<file path="config.mk">
export PLATFORM = asap7
export DESIGN_NAME = serial_add_seq_flat
export DESIGN_NICKNAME = d
export VERILOG_FILES = /design/src/rtl/tkmc_pkg.sv /design/src/rtl/serial_add_seq_if.sv /design/src/rtl/serial_add_seq_full_add_bit.sv /design/src/rtl/serial_add_seq.sv /design/src/flat_wrapper.sv
export SDC_FILE = /design/constraint.sdc
export NUM_CORES = 1
export LEC_CHECK = 0
export BUFFER_PORTS_ARGS = -buffer_cell BUFx2_ASAP7_75t_R
export CORE_MARGIN = 2
export CORE_UTILIZATION = 35
export CORNER = BC
export CTS_CLUSTER_DIAMETER = 10
export CTS_CLUSTER_SIZE = 8
export DETAILED_ROUTE_END_ITERATION = 8
export RECOVER_POWER = 25
export SLEW_MARGIN = 40
export SYNTH_ARGS = -nofsm -noshare
export SYNTH_HDL_FRONTEND = slang
export SYNTH_HIERARCHICAL = 1
export SYNTH_MINIMUM_KEEP_SIZE = 0
export SYNTH_SLANG_ARGS = --single-unit
</file>
<file path="constraint.sdc">
# times in ps, capacitances in fF
create_clock -name clk -period 510 [get_ports clk]
set_input_delay 51 -clock clk [delete_from_list [all_inputs] [get_ports clk]]
set_output_delay 51 -clock clk [all_outputs]
set_load 10 [all_outputs]
</file>
<file path="src/rtl/tkmc_pkg.sv">
// Shared types and sizing helpers for the bit-serial adder controller.
package tkmc_pkg;

    typedef enum logic [1:0] {
        IDLE  = 2'd0,
        SHIFT = 2'd1,
        DONE  = 2'd2
    } state_e;

    localparam int DEFAULT_WIDTH = 8;

    // Bit counter must hold 0..WIDTH-1; keep at least one bit for WIDTH=2.
    function automatic int cnt_width(input int w);
        return (w > 2) ? $clog2(w) : 1;
    endfunction

    localparam int DEFAULT_CNT_W = cnt_width(DEFAULT_WIDTH);

endpackage

</file>
<file path="src/rtl/serial_add_seq_if.sv">
// Operand/result bundle between the pin logic and the serial adder.
interface serial_add_seq_if #(
    parameter int WIDTH = 8
);
    logic             start;
    logic [WIDTH-1:0] a;
    logic [WIDTH-1:0] b;
    logic             cin;
    logic             bit_a;
    logic             bit_b;
    logic             bit_s;
    logic             busy;
    logic             done;
    logic [WIDTH-1:0] sum;
    logic             cout;

    modport master (
        output start, a, b, cin,
        input  bit_a, bit_b, bit_s, busy, done, sum, cout
    );

    modport slave (
        input  start, a, b, cin,
        output bit_a, bit_b, bit_s, busy, done, sum, cout
    );
endinterface

</file>
<file path="src/rtl/serial_add_seq_full_add_bit.sv">
// One-bit full adder built from two half-adder stages and an OR on the carries.
module half_adder (
    input  logic x,
    input  logic y,
    output logic s,
    output logic c
);
    assign s = x ^ y;
    assign c = x & y;
endmodule

module full_add_bit (
    input  logic a,
    input  logic b,
    input  logic cin,
    output logic s,
    output logic cout
);
    logic s0;
    logic c0;
    logic c1;

    half_adder u_ha0 (.x(a),  .y(b),   .s(s0), .c(c0));
    half_adder u_ha1 (.x(s0), .y(cin), .s(s),  .c(c1));

    // The two half-adder carries can never both be set.
    assign cout = c0 | c1;
endmodule

</file>
<file path="src/rtl/serial_add_seq.sv">
// Bit-serial adder controller: one operand bit pair per enabled cycle, LSB first,
// with the carry held in a flop so a single full-adder slice covers WIDTH bits.
module serial_add_seq
    import tkmc_pkg::*;
#(
    parameter int WIDTH = DEFAULT_WIDTH
) (
    input  logic           clk,
    input  logic           rst_n,
    input  logic           ena,
    serial_add_seq_if.slave bus
);
    localparam int CW = cnt_width(WIDTH);

    state_e           state_q, state_d;
    logic [WIDTH-1:0] a_sr_q, a_sr_d;
    logic [WIDTH-1:0] b_sr_q, b_sr_d;
    logic [WIDTH-1:0] res_q, res_d;
    logic [WIDTH-1:0] sum_q, sum_d;
    logic [CW-1:0]    cnt_q, cnt_d;
    logic             carry_q, carry_d;
    logic             cout_q, cout_d;

    logic fa_s;
    logic fa_c;
    logic in_shift;

    full_add_bit u_fa (
        .a   (a_sr_q[0]),
        .b   (b_sr_q[0]),
        .cin (carry_q),
        .s   (fa_s),
        .cout(fa_c)
    );

    assign in_shift = (state_q == SHIFT);

    // NOTE: every variable gets a hold default first so no path leaves it unassigned (no latches).
    always_comb begin
        state_d = state_q;
        a_sr_d  = a_sr_q;
        b_sr_d  = b_sr_q;
        res_d   = res_q;
        sum_d   = sum_q;
        cnt_d   = cnt_q;
        carry_d = carry_q;
        cout_d  = cout_q;

        if (ena) begin
            unique case (state_q)
                IDLE: begin
                    if (bus.start) begin
                        a_sr_d  = bus.a;
                        b_sr_d  = bus.b;
                        carry_d = bus.cin;
                        cnt_d   = '0;
                        state_d = SHIFT;
                    end
                end
                SHIFT: begin
                    res_d   = {fa_s, res_q[WIDTH-1:1]};
                    a_sr_d  = a_sr_q >> 1;
                    b_sr_d  = b_sr_q >> 1;
                    carry_d = fa_c;
                    cnt_d   = cnt_q + 1'b1;
                    if (cnt_q == CW'(WIDTH - 1)) begin
                        sum_d   = {fa_s, res_q[WIDTH-1:1]};
                        cout_d  = fa_c;
                        state_d = DONE;
                    end
                end
                DONE: begin
                    state_d = IDLE;
                end
                default: begin
                    state_d = IDLE;
                end
            endcase
        end
    end

    // NOTE: sequential state uses non-blocking assignments so all flops update from pre-edge values.
    always_ff @(posedge clk or negedge rst_n) begin
        if (!rst_n) begin
            state_q <= IDLE;
            a_sr_q  <= '0;
            b_sr_q  <= '0;
            res_q   <= '0;
            sum_q   <= '0;
            cnt_q   <= '0;
            carry_q <= 1'b0;
            cout_q  <= 1'b0;
        end else begin
            state_q <= state_d;
            a_sr_q  <= a_sr_d;
            b_sr_q  <= b_sr_d;
            res_q   <= res_d;
            sum_q   <= sum_d;
            cnt_q   <= cnt_d;
            carry_q <= carry_d;
            cout_q  <= cout_d;
        end
    end

    // Serial taps are only meaningful while shifting; forced low otherwise.
    assign bus.bit_a = in_shift & a_sr_q[0];
    assign bus.bit_b = in_shift & b_sr_q[0];
    assign bus.bit_s = in_shift & fa_s;
    assign bus.busy  = in_shift;
    assign bus.done  = (state_q == DONE);
    assign bus.sum   = sum_q;
    assign bus.cout  = cout_q;

endmodule

</file>
<file path="src/flat_wrapper.sv">
// flat-port wrapper written by rule: the top's interface ports become plain ports
module serial_add_seq_flat import tkmc_pkg::*;
#(
    parameter int WIDTH = DEFAULT_WIDTH
)
  (clk, rst_n, ena, bus_start, bus_a, bus_b, bus_cin, bus_bit_a, bus_bit_b, bus_bit_s, bus_busy, bus_done, bus_sum, bus_cout);
  serial_add_seq_if #(.WIDTH(WIDTH)) bus_i ();
  input  logic clk;
  input  logic rst_n;
  input  logic ena;
  input wire logic [$bits(bus_i.start)-1:0] bus_start;
  input wire logic [$bits(bus_i.a)-1:0] bus_a;
  input wire logic [$bits(bus_i.b)-1:0] bus_b;
  input wire logic [$bits(bus_i.cin)-1:0] bus_cin;
  output wire logic [$bits(bus_i.bit_a)-1:0] bus_bit_a;
  output wire logic [$bits(bus_i.bit_b)-1:0] bus_bit_b;
  output wire logic [$bits(bus_i.bit_s)-1:0] bus_bit_s;
  output wire logic [$bits(bus_i.busy)-1:0] bus_busy;
  output wire logic [$bits(bus_i.done)-1:0] bus_done;
  output wire logic [$bits(bus_i.sum)-1:0] bus_sum;
  output wire logic [$bits(bus_i.cout)-1:0] bus_cout;
  assign bus_i.start = bus_start;
  assign bus_i.a = bus_a;
  assign bus_i.b = bus_b;
  assign bus_i.cin = bus_cin;
  assign bus_bit_a = bus_i.bit_a;
  assign bus_bit_b = bus_i.bit_b;
  assign bus_bit_s = bus_i.bit_s;
  assign bus_busy = bus_i.busy;
  assign bus_done = bus_i.done;
  assign bus_sum = bus_i.sum;
  assign bus_cout = bus_i.cout;
  serial_add_seq #(.WIDTH(WIDTH)) u_core (.clk(clk), .rst_n(rst_n), .ena(ena), .bus(bus_i));
endmodule
</file>
-- Yosys cells after proc, flatten, opt, wreduce, memory -nomap -nowiden
Cells that the tools add are included.
W data, S select, Z words.
- register bits: 39
- word-level logic and storage cells: 39
- add/subtract/negate cells: 1
- equal/unequal tests: 5
- muxes and demuxes: 11
- bitwise gates (word level): 8
- reduce and logical (&&, ||, !) cells: 6
- operator list (operator ; number):
    $pmux W8 S2 ; 2
    $mux W8 ; 2
    $reduce_and A3 Y1 ; 3
    $pmux W3 S2 ; 1
    $and A1 B1 Y1 ; 5
    $mux W2 ; 2
    $ne A2 B2 Y1 const B ; 2
    $pmux W2 S2 ; 1
    $add A3 B1 Y3 const B ; 1
    $eq A3 B3 Y1 const B ; 1
    $mux W3 ; 1
    $eq A2 B1 Y1 const B ; 1
    $eq A2 B2 Y1 const B ; 1
    $logic_not A2 Y1 ; 1
    $pmux W1 S2 ; 1
    $reduce_and A2 Y1 ; 1
    $reduce_bool A2 Y1 ; 1
    $xor A1 B1 Y1 ; 2
    $mux W1 ; 1
    $or A1 B1 Y1 ; 1

-- Longest topological paths before layout
Gate-level depths: netlist of run 1.
- depth after elaboration: 4
- gate-level depth with buffers: 7
- depth with buffers taken out: 7

-- Modules after synthesis
The synthesis of run 1 kept the hierarchy.
- modules (own cells, without submodules) (module ; instances ; cells an instance ; area an instance (um^2) ; seq. area each (um^2)):
    serial_add_seq ; 1 ; 187 ; 27.994 ; 14.405
    half_adder ; 2 ; 2 ; 0.262 ; 0.000
    full_add_bit ; 1 ; 1 ; 0.175 ; 0.000

-- Least setup slack after synthesis of run 1
Ideal clock, no wire load.
- path type: flip-flop to output port
- from: register u_core.a_sr_q[0]
- to: output port bus_bit_s
- data arrival time: 144.1 ps
- path slack: 314.9 ps
- cell stages (with the launch flop): 5
- path buffers: 0
- cell sequence: DFFASRHQNx1 -> INVx1 -> XOR2x1 -> XOR2x1 -> AND3x1
- longest elaborated chain between the ends: 3
- ends and longest elaborated chain (element ; RTL line ; text):
    start, declared ; serial_add_seq.sv:16 ; logic [WIDTH-1:0] a_sr_q, a_sr_d;
    start signal, assigned ; serial_add_seq.sv:95 ; a_sr_q <= a_sr_d;
    $xor A1 B1 Y1 ; serial_add_seq_full_add_bit.sv:8 ; assign s = x ^ y;
    via u_core.u_fa.s0 ; serial_add_seq_full_add_bit.sv:19 ; logic s0;
    $xor A1 B1 Y1 ; serial_add_seq_full_add_bit.sv:8 ;
    via u_core.fa_s ; serial_add_seq.sv:24 ; logic fa_s;
    $and A1 B1 Y1 ; serial_add_seq.sv:108 ; assign bus.bit_s = in_shift & fa_s;
    end, declared ; flat_wrapper.sv:17 ; output wire logic [$bits(bus_i.bit_s)-1:0] bus_bit_s;
The timed path passes the listed nets, and every way through them passes these cells.

-- Final worst setup path of run 1
- from: register u_core.state_q[0]
- to: output port bus_busy
- longest elaborated chain between the ends: 1
- ends and longest elaborated chain (element ; RTL line ; text):
    start, declared ; serial_add_seq.sv:15 ; state_e state_q, state_d;
    start signal, assigned ; serial_add_seq.sv:94 ; state_q <= state_d;
    $eq A2 B1 Y1 ; serial_add_seq.sv:36 ; assign in_shift = (state_q == SHIFT);
    end, declared ; flat_wrapper.sv:18 ; output wire logic [$bits(bus_i.busy)-1:0] bus_busy;
Every way passes these cells.

==> impl_metrics.py, run 1 <==
metrics = {
    "cts": {
        "clock_sinks": 38,
        "cts_setup_buffers": 0,
        "postCtsHoldBufs": 0,
        "cts-htree-levels": 2,
        "cts_root_buffer": "BUFx2",
        "path_clk_slew_ps": 25,
        "clockBufferDepth": 2,
        "cts_tree": "built",
        "clock_latency_ps": 38,
        "numCtsBuffers": 5,
        "cts_resized": 0,
    },
    "power_and_ir_drop": {
        "p_clk_share_pct": 10.9,
        "swShare_pct": 43.0,
        "seqPwrFrac_pct": 36.4,
        "intPower_mw": 0.383,
        "pwr-share-comb_pct": 52.7,
        "p_leak_nw": 16.6,
        "p_sw_mw": 0.289,
        "peakVddDrop_v": 0.00338,
        "p_per_area_mw_per_mm2": 19600,
    },
    "sta": {
        "layout_min_cycle_time_ps": 286,
        "clock.fmax_ghz": 3.50,
        "fin_crit_sh_pct": 56.1,
        "slew-limit-headroom_pct": 55.2,
        "final_max_slew_viol_count": 0,
        "final-hold-violation-count": 0,
        "setup_violations": 0,
        "finClkSkew_ps": 3.60,
        "rsz0062_at_grt": "no",
        "tns_ps": 0,
        "worst_pin_slew_ps": 143,
    },
    "worst_setup_path": {
        "crit_fanout": 19,
        "cp.required_ps": 459,
        "reg2reg_to": "u_core/cnt_q[1]",
        "end_kind": "primary output",
        "cp-start-kind": "flip-flop",
        "critPathCapture": "bus_busy",
        "rrSetupSlack_ps": 266,
        "crit_type": "flip-flop to primary output",
        "cp-startpoint": "u_core/state_q[0]",
        "r2r_cells": 4,
        "r2r-start": "u_core/state_q[0]",
        "arrival_ps": 235,
    },
    "routing": {
        "drtIter0Drc": 55,
        "wl_m2_um": 211,
        "first_pass_iters": 2,
        "route.m3.wl_um": 242,
        "wirelength_um": 525,
        "top_layer_used": "M5",
        "drc": 0,
        "wl_per_cell_um": 1.62,
        "ant_nets": 0,
        "vias": 1874,
        "dr_wl_m4_um": 37,
        "via_per_inst": 5.78,
    },
    "cells_and_area": {
        "drive_gt1_share_pct": 32.7,
        "syn2layout_area_growth_pct": 19.6,
        "final_util_pct": 44.3,
        "final_cell_mix": "40 x BUFx2, 38 x DFFASRHQNx1, 38 x TIEHIx1",
        "n_antenna_cell": 0,
        "fillCellCount": 432,
        "final_common_cell": "BUFx2",
        "nets": 280,
    },
    "die": {
        "core_um2": 77.4,
        "io_pins": 35,
        "die_area_um2": 170,
        "start_util_pct": 37.0,
        "die_w_um": 13.1,
        "rows": 32,
        "die_h_um": 13.1,
    },
    "logic_synthesis": {
        "async_flop_share_pct": 100,
        "yosysWarnings": 36,
        "avgSynthCellArea_um2": 0.149,
        "yosysTopAreaCell": "DFFASRHQNx1",
        "syn-cell-area_um2": 28.7,
        "ys_seq_area_share_pct": 50.2,
        "synth-seq-cells": 38,
        "synth_cells": 192,
        "yosysTopAreaCellShare_pct": 50.2,
        "yosys-top-cells-area": "DFFASRHQNx1 50%, AOI21x1 10%, OA211x2 5.7%",
        "ys_types": 26,
        "synth_flop_cell": "DFFASRHQNx1",
    },
    "place": {
        "numPortBuffers": 34,
        "gp_congestion": 0.510,
        "post-dp-hpwl_um": 390,
    },
    "hold_path": {
        "worstHoldPathType": "primary input to flip-flop",
    },
    "global_route": {
        "track_usage_pct": 3.84,
        "grt_pass1_wl_um": 842,
        "grt_pass1_vias": 1735,
        "grt-ovfl-total": 0,
        "grt_max_degree": 39,
    },
    "outcome": {
        "status": "finished, final reports clean",
    },
    "flow_run": {
        "cap_viol_max_count": 0,
    },
}
-- cell families (layout without fill, tap and decap cells) --
kind of cell / count (synthesis) / count (layout) / synth area share [%]
AO/OA/AOI/OAI: 59 / 59 / 23.3
AND/OR/NAND/NOR: 49 / 49 / 15.9
buffers and inverters: 43 / 74 / 9.30
flip-flops: 38 / 38 / 50.2
XOR/XNOR: 2 / 2 / 1.22
other: 1 / 38 / 0.152
-- critical path: stages, from the launching register on --
cell and delay, ps:
DFFASRHQNx1 88, INVx4 31, AND2x2 39, BUFx2 34
-- layout make-up --
| cell class | instances | area [um^2] | area share (%) |
|---|---|---|---|
| flip-flops and latches | 38 | 14.4 | 42.0 |
| multi-input cells | 110 | 11.6 | 33.7 |
| repair buffers | 34 | 2.48 | 7.22 |
| well taps | 64 | 1.87 | 5.44 |
| tie cells | 38 | 1.66 | 4.84 |
| inverters | 32 | 1.47 | 4.29 |
| clock buffers | 8 | 0.846 | 2.46 |
-- registers in the layout, indices dropped and copies added (netlist names) --
signal,cells
u_core/a_sr_q,8
u_core/b_sr_q,8
u_core/bus.cout,1
u_core/state_q,2
u_core/carry_q,1
u_core/res_q,7
u_core/bus.sum,8
u_core/cnt_q,3
-- power groups by stage --
stage	logic [mW]	clock network (mW)	registers [mW]
floorplan	0.334	0	0.235
CTS	0.357	0.0750	0.245
global route	0.369	0.0778	0.249
global placement	0.355	0	0.248
finish	0.354	0.0734	0.244
detailed placement	0.357	0	0.249
-- synth_stat cells, types with 3 or more instances --
| master | n |
|---|---|
| DFFASRHQNx1 | 38 |
| INVx1 | 30 |
| AOI21x1 | 25 |
| OR3x1 | 17 |
| OA211x2 | 14 |
| AND2x2 | 10 |
| AND3x1 | 10 |
| OA21x2 | 10 |
| NAND2x1 | 5 |
| AO21x1 | 4 |
| BUFx3 | 4 |
| BUFx6f | 4 |
| OAI21x1 | 3 |
| OR2x2 | 3 |
-- worst min-delay path by stage --
stage / startpoint / to / slack (ps) / cells after the start
2_1_floorplan: rst_n / u_core/a_sr_q[0] / 34 / 0
3_3_place_gp: u_core/b_sr_q[5] / u_core/b_sr_q[5] / 39 / 1
3_5_place_dp: u_core/b_sr_q[5] / u_core/b_sr_q[5] / 39 / 1
4_1_cts: bus_a[7] / u_core/a_sr_q[7] / 20 / 2
5_1_grt: bus_a[7] / u_core/a_sr_q[7] / 18 / 2
6_report: bus_a[7] / u_core/a_sr_q[7] / 21 / 2
-- per-stage QoR --
step           instance area (um^2)  power, mW  hold slack, ps  setup WS (ps)  cells
2_1_floorplan                  30.3      0.568            34.1            315    229
3_3_place_gp                   33.5      0.604            38.9            271    316
3_5_place_dp                   33.5      0.606            38.9            269    316
4_1_cts                        34.3      0.677            19.7            224    324
5_1_grt                        34.3      0.695            18.5            216    324
6_report                       34.3      0.672            20.8            224    324
-- metal layers --
metal / up-vias / global-route usage, %
M1: 729 / -
M2: 1043 / 8.56
M3: 78 / 7.22
M4: 24 / 1.30
M5: 0 / 1.75
M6: 0 / 0
M7: - / 0
(Power assumes the default switching activity.)
==> run 2: changes to the inputs <==
==> constraint.sdc (replaced) <==
# times in ps, capacitances in fF
create_clock -name clk -period 240 [get_ports clk]
set_input_delay 24 -clock clk [delete_from_list [all_inputs] [get_ports clk]]
set_output_delay 24 -clock clk [all_outputs]
set_load 10 [all_outputs]
==> run 2 against run 1 <==
The flow now finishes with violations (hold timing). Critical path depth up 2. Sequential cell count unchanged. Global-route usage up 0.24 points. Sequential power up 110%. Cell area up 1.2%. Worst hold slack worse by 22 ps. Combinational power up 120%. Setup slack worse by 210 ps. Clock power up 120%. First-iteration DRC count down 13%. Highest routed layer unchanged.
==> impl_metrics.py, run 2 (synthesis results as in run 1) <==
metrics = {
    "outcome": {
        "status": "complete, but fails checks",
        "violations": "hold timing",
    },
    "place": {
        "numPortBuffers": 34,
        "gp_congestion": 0.528,
        "post-dp-hpwl_um": 397,
    },
    "die": {
        "start_util_pct": 37.0,
        "core_um2": 77.4,
        "die_h_um": 13.1,
        "die_w_um": 13.1,
        "io_pins": 35,
        "die_area_um2": 170,
        "rows": 32,
    },
    "cts": {
        "cts_resized": 0,
        "path_clk_slew_ps": 28,
        "postCtsHoldBufs": 2,
        "cts_setup_buffers": 0,
        "cts-htree-levels": 2,
        "cts_tree": "built",
        "numCtsBuffers": 5,
        "clock_sinks": 38,
        "clock_latency_ps": 40,
        "cts_root_buffer": "BUFx2",
        "clockBufferDepth": 2,
    },
    "sta": {
        "slew-limit-headroom_pct": 59.8,
        "layout_min_cycle_time_ps": 222,
        "worst_hold_slack_ps": -1.00,
        "final_max_slew_viol_count": 0,
        "finClkSkew_ps": 3.77,
        "fin_crit_sh_pct": 92.5,
        "tns_ps": 0,
        "clock.fmax_ghz": 4.51,
        "setup_violations": 0,
        "final-hold-violation-count": 3,
        "worst_pin_slew_ps": 129,
        "rsz0062_at_grt": "no",
    },
    "worst_setup_path": {
        "cpPeakStageDelay_ps": 50,
        "cp-start-kind": "flip-flop",
        "path_common_cell": "XOR2x1",
        "arrival_ps": 198,
        "crit_fanout": 3,
        "critical_path.top_delay_family": "flip-flops",
        "cp.depth": 5,
        "cp-startpoint": "u_core/a_sr_q[0]",
        "r2r_cells": 4,
        "end_kind": "primary output",
        "critPathCapture": "bus_bit_s",
        "slowest_stage": "DFFASRHQNx1",
        "cp.required_ps": 216,
        "rrSetupSlack_ps": 58,
        "reg2reg_to": "u_core/bus.sum[2]",
        "crit_type": "flip-flop to primary output",
        "r2r-start": "u_core/cnt_q[0]",
        "crit_chain": "INVx1 -> XOR2x1 -> XOR2x1 -> AND3x1 -> BUFx2",
        "crit_buf_inv": 2,
    },
    "cells_and_area": {
        "nets": 285,
        "final_cell_mix": "41 x BUFx2, 38 x DFFASRHQNx1, 38 x TIEHIx1",
        "n_antenna_cell": 0,
        "ff_latch_area_um2": 14.4,
        "syn2layout_area_growth_pct": 21.0,
        "final_common_cell": "BUFx2",
        "drive_gt1_share_pct": 34.0,
        "multi_input_area_um2": 11.6,
        "fillCellCount": 433,
    },
    "power_and_ir_drop": {
        "peakVddDrop_v": 0.00859,
        "p_leak_nw": 17.0,
        "pwr-share-comb_pct": 54.1,
        "p_sw_mw": 0.627,
        "p_per_area_mw_per_mm2": 41600,
        "seqPwrFrac_pct": 34.8,
        "p_total_mw": 1.44,
        "swShare_pct": 43.4,
        "p_clk_share_pct": 11.1,
        "intPower_mw": 0.817,
    },
    "global_route": {
        "grt_pass1_wl_um": 891,
        "grt_pass1_vias": 1831,
        "track_usage_pct": 4.09,
        "grt_max_degree": 39,
        "grt-ovfl-total": 0,
    },
    "routing": {
        "wl_m2_um": 224,
        "first_pass_iters": 2,
        "vias": 1932,
        "drtIter0Drc": 48,
        "route.m3.wl_um": 261,
        "ant_nets": 0,
        "wirelength_um": 557,
        "via_per_inst": 5.87,
        "wl_per_cell_um": 1.69,
        "drc": 0,
        "dr_wl_m4_um": 36,
    },
    "hold_path": {
        "worstHoldPathType": "primary input to async pin",
    },
    "flow_run": {
        "cap_viol_max_count": 0,
    },
}
==> run 2: cell types whose count changed in the layout (fill, tap and decap cells not counted), sizes merged <==
cell,before,now
INV,32,33
BUF,42,46
==> run 2: power groups by stage <==
stage / Clock (mW) / Combinational, mW / Sequential, mW
after floorplan: 0 / 0.709 / 0.499
after global placement: 0 / 0.782 / 0.510
after detailed placement: 0 / 0.787 / 0.511
after CTS: 0.162 / 0.789 / 0.503
after global routing: 0.168 / 0.817 / 0.511
final: 0.160 / 0.781 / 0.502
==> run 2: stage by stage <==
step	cells	hold WS, ps	setup slack [ps]	util [%]	instance area [um^2]
floorplan	229	7.10	71.9	-	30.3
global placement	319	38.3	62.9	43.5	33.7
detailed placement	319	38.7	59.6	43.5	33.7
CTS	329	3.93	17.5	44.8	34.7
global route	329	0.0534	10.7	44.8	34.7
finish	329	-1.00	18.0	44.8	34.7
==> run 2: routing by layer <==
| layer | track usage [%] | part of all wire [%] | vias to the layer above |
|---|---|---|---|
| M6 | 0 | 0 | 0 |
| M4 | 1.33 | 6.5 | 26 |
| M5 | 1.89 | 6.1 | 0 |
| M1 | - | - | 738 |
| M3 | 7.89 | 47 | 83 |
| M2 | 8.88 | 40 | 1085 |
| M7 | 0 | 0 | - |
==> run 2: worst reg2reg max path, stage by stage (launching register included) <==
cell and delay (ps):
DFFASRHQNx1 60, OR3x1 35, OR3x1 42, AND2x2 27
AOI21x1 8
==> run 2: how the worst min path moves through the flow <==
stage	start	to	slack, ps
6_report	rst_n	u_core/b_sr_q[4]	-1
5_1_grt	rst_n	u_core/b_sr_q[4]	0.05
4_1_cts	ena	u_core/state_q[1]	4
3_5_place_dp	bus_b[7]	u_core/b_sr_q[7]	39
3_3_place_gp	u_core/b_sr_q[2]	u_core/b_sr_q[2]	38
2_1_floorplan	rst_n	u_core/a_sr_q[0]	7
==> run 2: cell type report <==
type | count | share of cell area [%]
clock buffer | 7 | 2.23
clock inverter | 1 | 0.252
inverter | 32 | 4.24
multi-input combinational | 110 | 33.3
sequential | 38 | 41.5
tap | 64 | 5.37
tie | 38 | 4.79
timing repair buffer | 39 | 8.31
==> run 3: changes to the inputs <==
--- a/config.mk
+++ b/config.mk
@@ -7,11 +7,13 @@
 export LEC_CHECK = 0
 export BUFFER_PORTS_ARGS = -buffer_cell BUFx2_ASAP7_75t_R
 export CORE_MARGIN = 2
-export CORE_UTILIZATION = 35
+export CORE_UTILIZATION = 53
 export CORNER = BC
+export CTS_BUF_LIST = BUFx8_ASAP7_75t_R
 export CTS_CLUSTER_DIAMETER = 10
 export CTS_CLUSTER_SIZE = 8
 export DETAILED_ROUTE_END_ITERATION = 8
+export PLACE_DENSITY = 0.8
 export RECOVER_POWER = 25
 export SLEW_MARGIN = 40
 export SYNTH_ARGS = -nofsm -noshare
==> run 3 against run 2 <==
The flow now finishes without violations. Die area fell by 24%. Sequential share of layout area is 0.37 points higher. Clock skew fell by 2.2 ps. Fmax rose by 2.9%. Utilization is 22 points higher. First-iteration DRC count is 8.3% lower. Via count unchanged. Largest power group unchanged.
==> impl_metrics.py, run 3 (synthesis results as in run 1) <==
metrics = {
    "outcome": {
        "status": "finished, final reports clean",
    },
    "routing": {
        "ant_nets": 0,
        "vias": 1932,
        "drtIter0Drc": 44,
        "drc": 0,
        "wirelength_um": 507,
        "via_per_inst": 6.13,
        "wl_per_cell_um": 1.61,
        "first_pass_iters": 4,
    },
    "place": {
        "gp_congestion": 0.537,
        "post-dp-hpwl_um": 377,
        "numPortBuffers": 34,
    },
    "power_and_ir_drop": {
        "peakVddDrop_v": 0.00878,
        "p_leak_nw": 17.1,
        "p_sw_mw": 0.627,
        "seqPwrFrac_pct": 34.8,
        "intPower_mw": 0.838,
        "p_per_area_mw_per_mm2": 42600,
        "pwr-share-comb_pct": 52.7,
        "swShare_pct": 42.8,
        "p_clk_share_pct": 12.4,
    },
    "cts": {
        "cts-htree-levels": 2,
        "clockBufferDepth": 2,
        "numCtsBuffers": 5,
        "cts_setup_buffers": 0,
        "cts_tree": "built",
        "path_clk_slew_ps": 12,
        "clock_latency_ps": 36,
        "clock_sinks": 38,
        "cts_resized": 0,
        "cts_root_buffer": "BUFx8",
    },
    "sta": {
        "slew-limit-headroom_pct": 60.8,
        "worst_pin_slew_ps": 126,
        "layout_min_cycle_time_ps": 216,
        "final_max_slew_viol_count": 0,
        "setup_violations": 0,
        "fin_crit_sh_pct": 89.8,
        "final-hold-violation-count": 0,
        "tns_ps": 0,
        "rsz0062_at_grt": "no",
        "finClkSkew_ps": 1.61,
        "clock.fmax_ghz": 4.64,
    },
    "global_route": {
        "grt_pass1_wl_um": 823,
        "grt_pass1_vias": 1710,
        "top_usage_layer": "M2",
        "track_usage_pct": 4.89,
        "grt_use_m3_pct": 9.29,
        "use_m4_pct": 1.65,
        "grt_max_degree": 39,
        "grt_use_m2_pct": 10.9,
        "grt-ovfl-total": 0,
    },
    "die": {
        "die_area_um2": 129,
        "core_um2": 51.2,
        "die_w_um": 11.4,
        "start_util_pct": 56.1,
        "io_pins": 35,
        "die_h_um": 11.4,
        "rows": 26,
    },
    "worst_setup_path": {
        "end_kind": "primary output",
        "rrSetupSlack_ps": 52,
        "arrival_ps": 192,
        "crit_fanout": 3,
        "cp-start-kind": "flip-flop",
        "crit_type": "flip-flop to primary output",
        "cp.required_ps": 216,
    },
    "cells_and_area": {
        "syn2layout_area_growth_pct": 20.0,
        "final_cell_mix": "38 x DFFASRHQNx1, 38 x TIEHIx1, 35 x BUFx2",
        "n_antenna_cell": 0,
        "drive_gt1_share_pct": 33.5,
        "final_util_pct": 67.3,
        "nets": 283,
    },
    "flow_run": {
        "cap_viol_max_count": 0,
    },
    "hold_path": {
        "worstHoldPathType": "primary input to flip-flop",
    },
}
run 3: metal layers:
metal	wire length (um)	up-vias	share of wire [%]
M7	0	-	0
M6	0	0	0
M5	35	0	6.9
M4	50	26	9.9
M3	236	119	47
M2	184	1053	36
M1	-	734	-
run 3: cell type report:
class,instances,area (um^2)
clock inverter,3,0.190
timing repair buffer,37,2.73
tie,38,1.66
clock buffer,5,0.875
multi-input combinational,110,11.6
sequential,38,14.4
fill,268,16.8
tap,52,1.52
inverter,32,1.47
run 3: repair_timing:
action / CTS / global route
endpoints found under the setup margin: 0 / 0
hold endpoints to repair: 1 / 0
hold buffers: 1 / 0
run 3: worst max-delay path, cell delays in order (launching register included):
cell and delay, ps:
DFFASRHQNx1 47, INVx1 18, XOR2x1 22, XOR2x1 21, AND3x1 19, BUFx2 26
run 3: final timing paths:
check | from | endpoint | cells after the start
min in group asynchronous | rst_n | u_core/res_q[7] | 1
max in group asynchronous | rst_n | u_core/b_sr_q[6] | 1
max reg2reg | u_core/state_q[1] | u_core/a_sr_q[1] | 4
max | u_core/a_sr_q[0] | bus_bit_s | 5
min | bus_b[7] | u_core/b_sr_q[7] | 2
min reg2reg | u_core/b_sr_q[2] | u_core/b_sr_q[2] | 1
run 3: per-stage QoR:
step	hold WS (ps)	cell area, um^2	worst slack, ps	cells	power (mW)
3_3_place_gp	38.0	33.3	58.5	306	1.28
5_1_grt	0.511	34.4	17.1	315	1.51
6_report	0.526	34.4	24.4	315	1.46
3_5_place_dp	38.5	33.3	55.8	306	1.29
2_1_floorplan	7.10	30.3	71.9	229	1.21
4_1_cts	0.468	34.4	24.7	315	1.47
run 3: power groups by stage:
stage	combinational, mW	sequential, mW	clock, mW
after floorplan	0.709	0.499	0
after global placement	0.770	0.513	0
after detailed placement	0.774	0.516	0
after CTS	0.777	0.510	0.185
after global routing	0.804	0.517	0.190
final	0.773	0.510	0.182
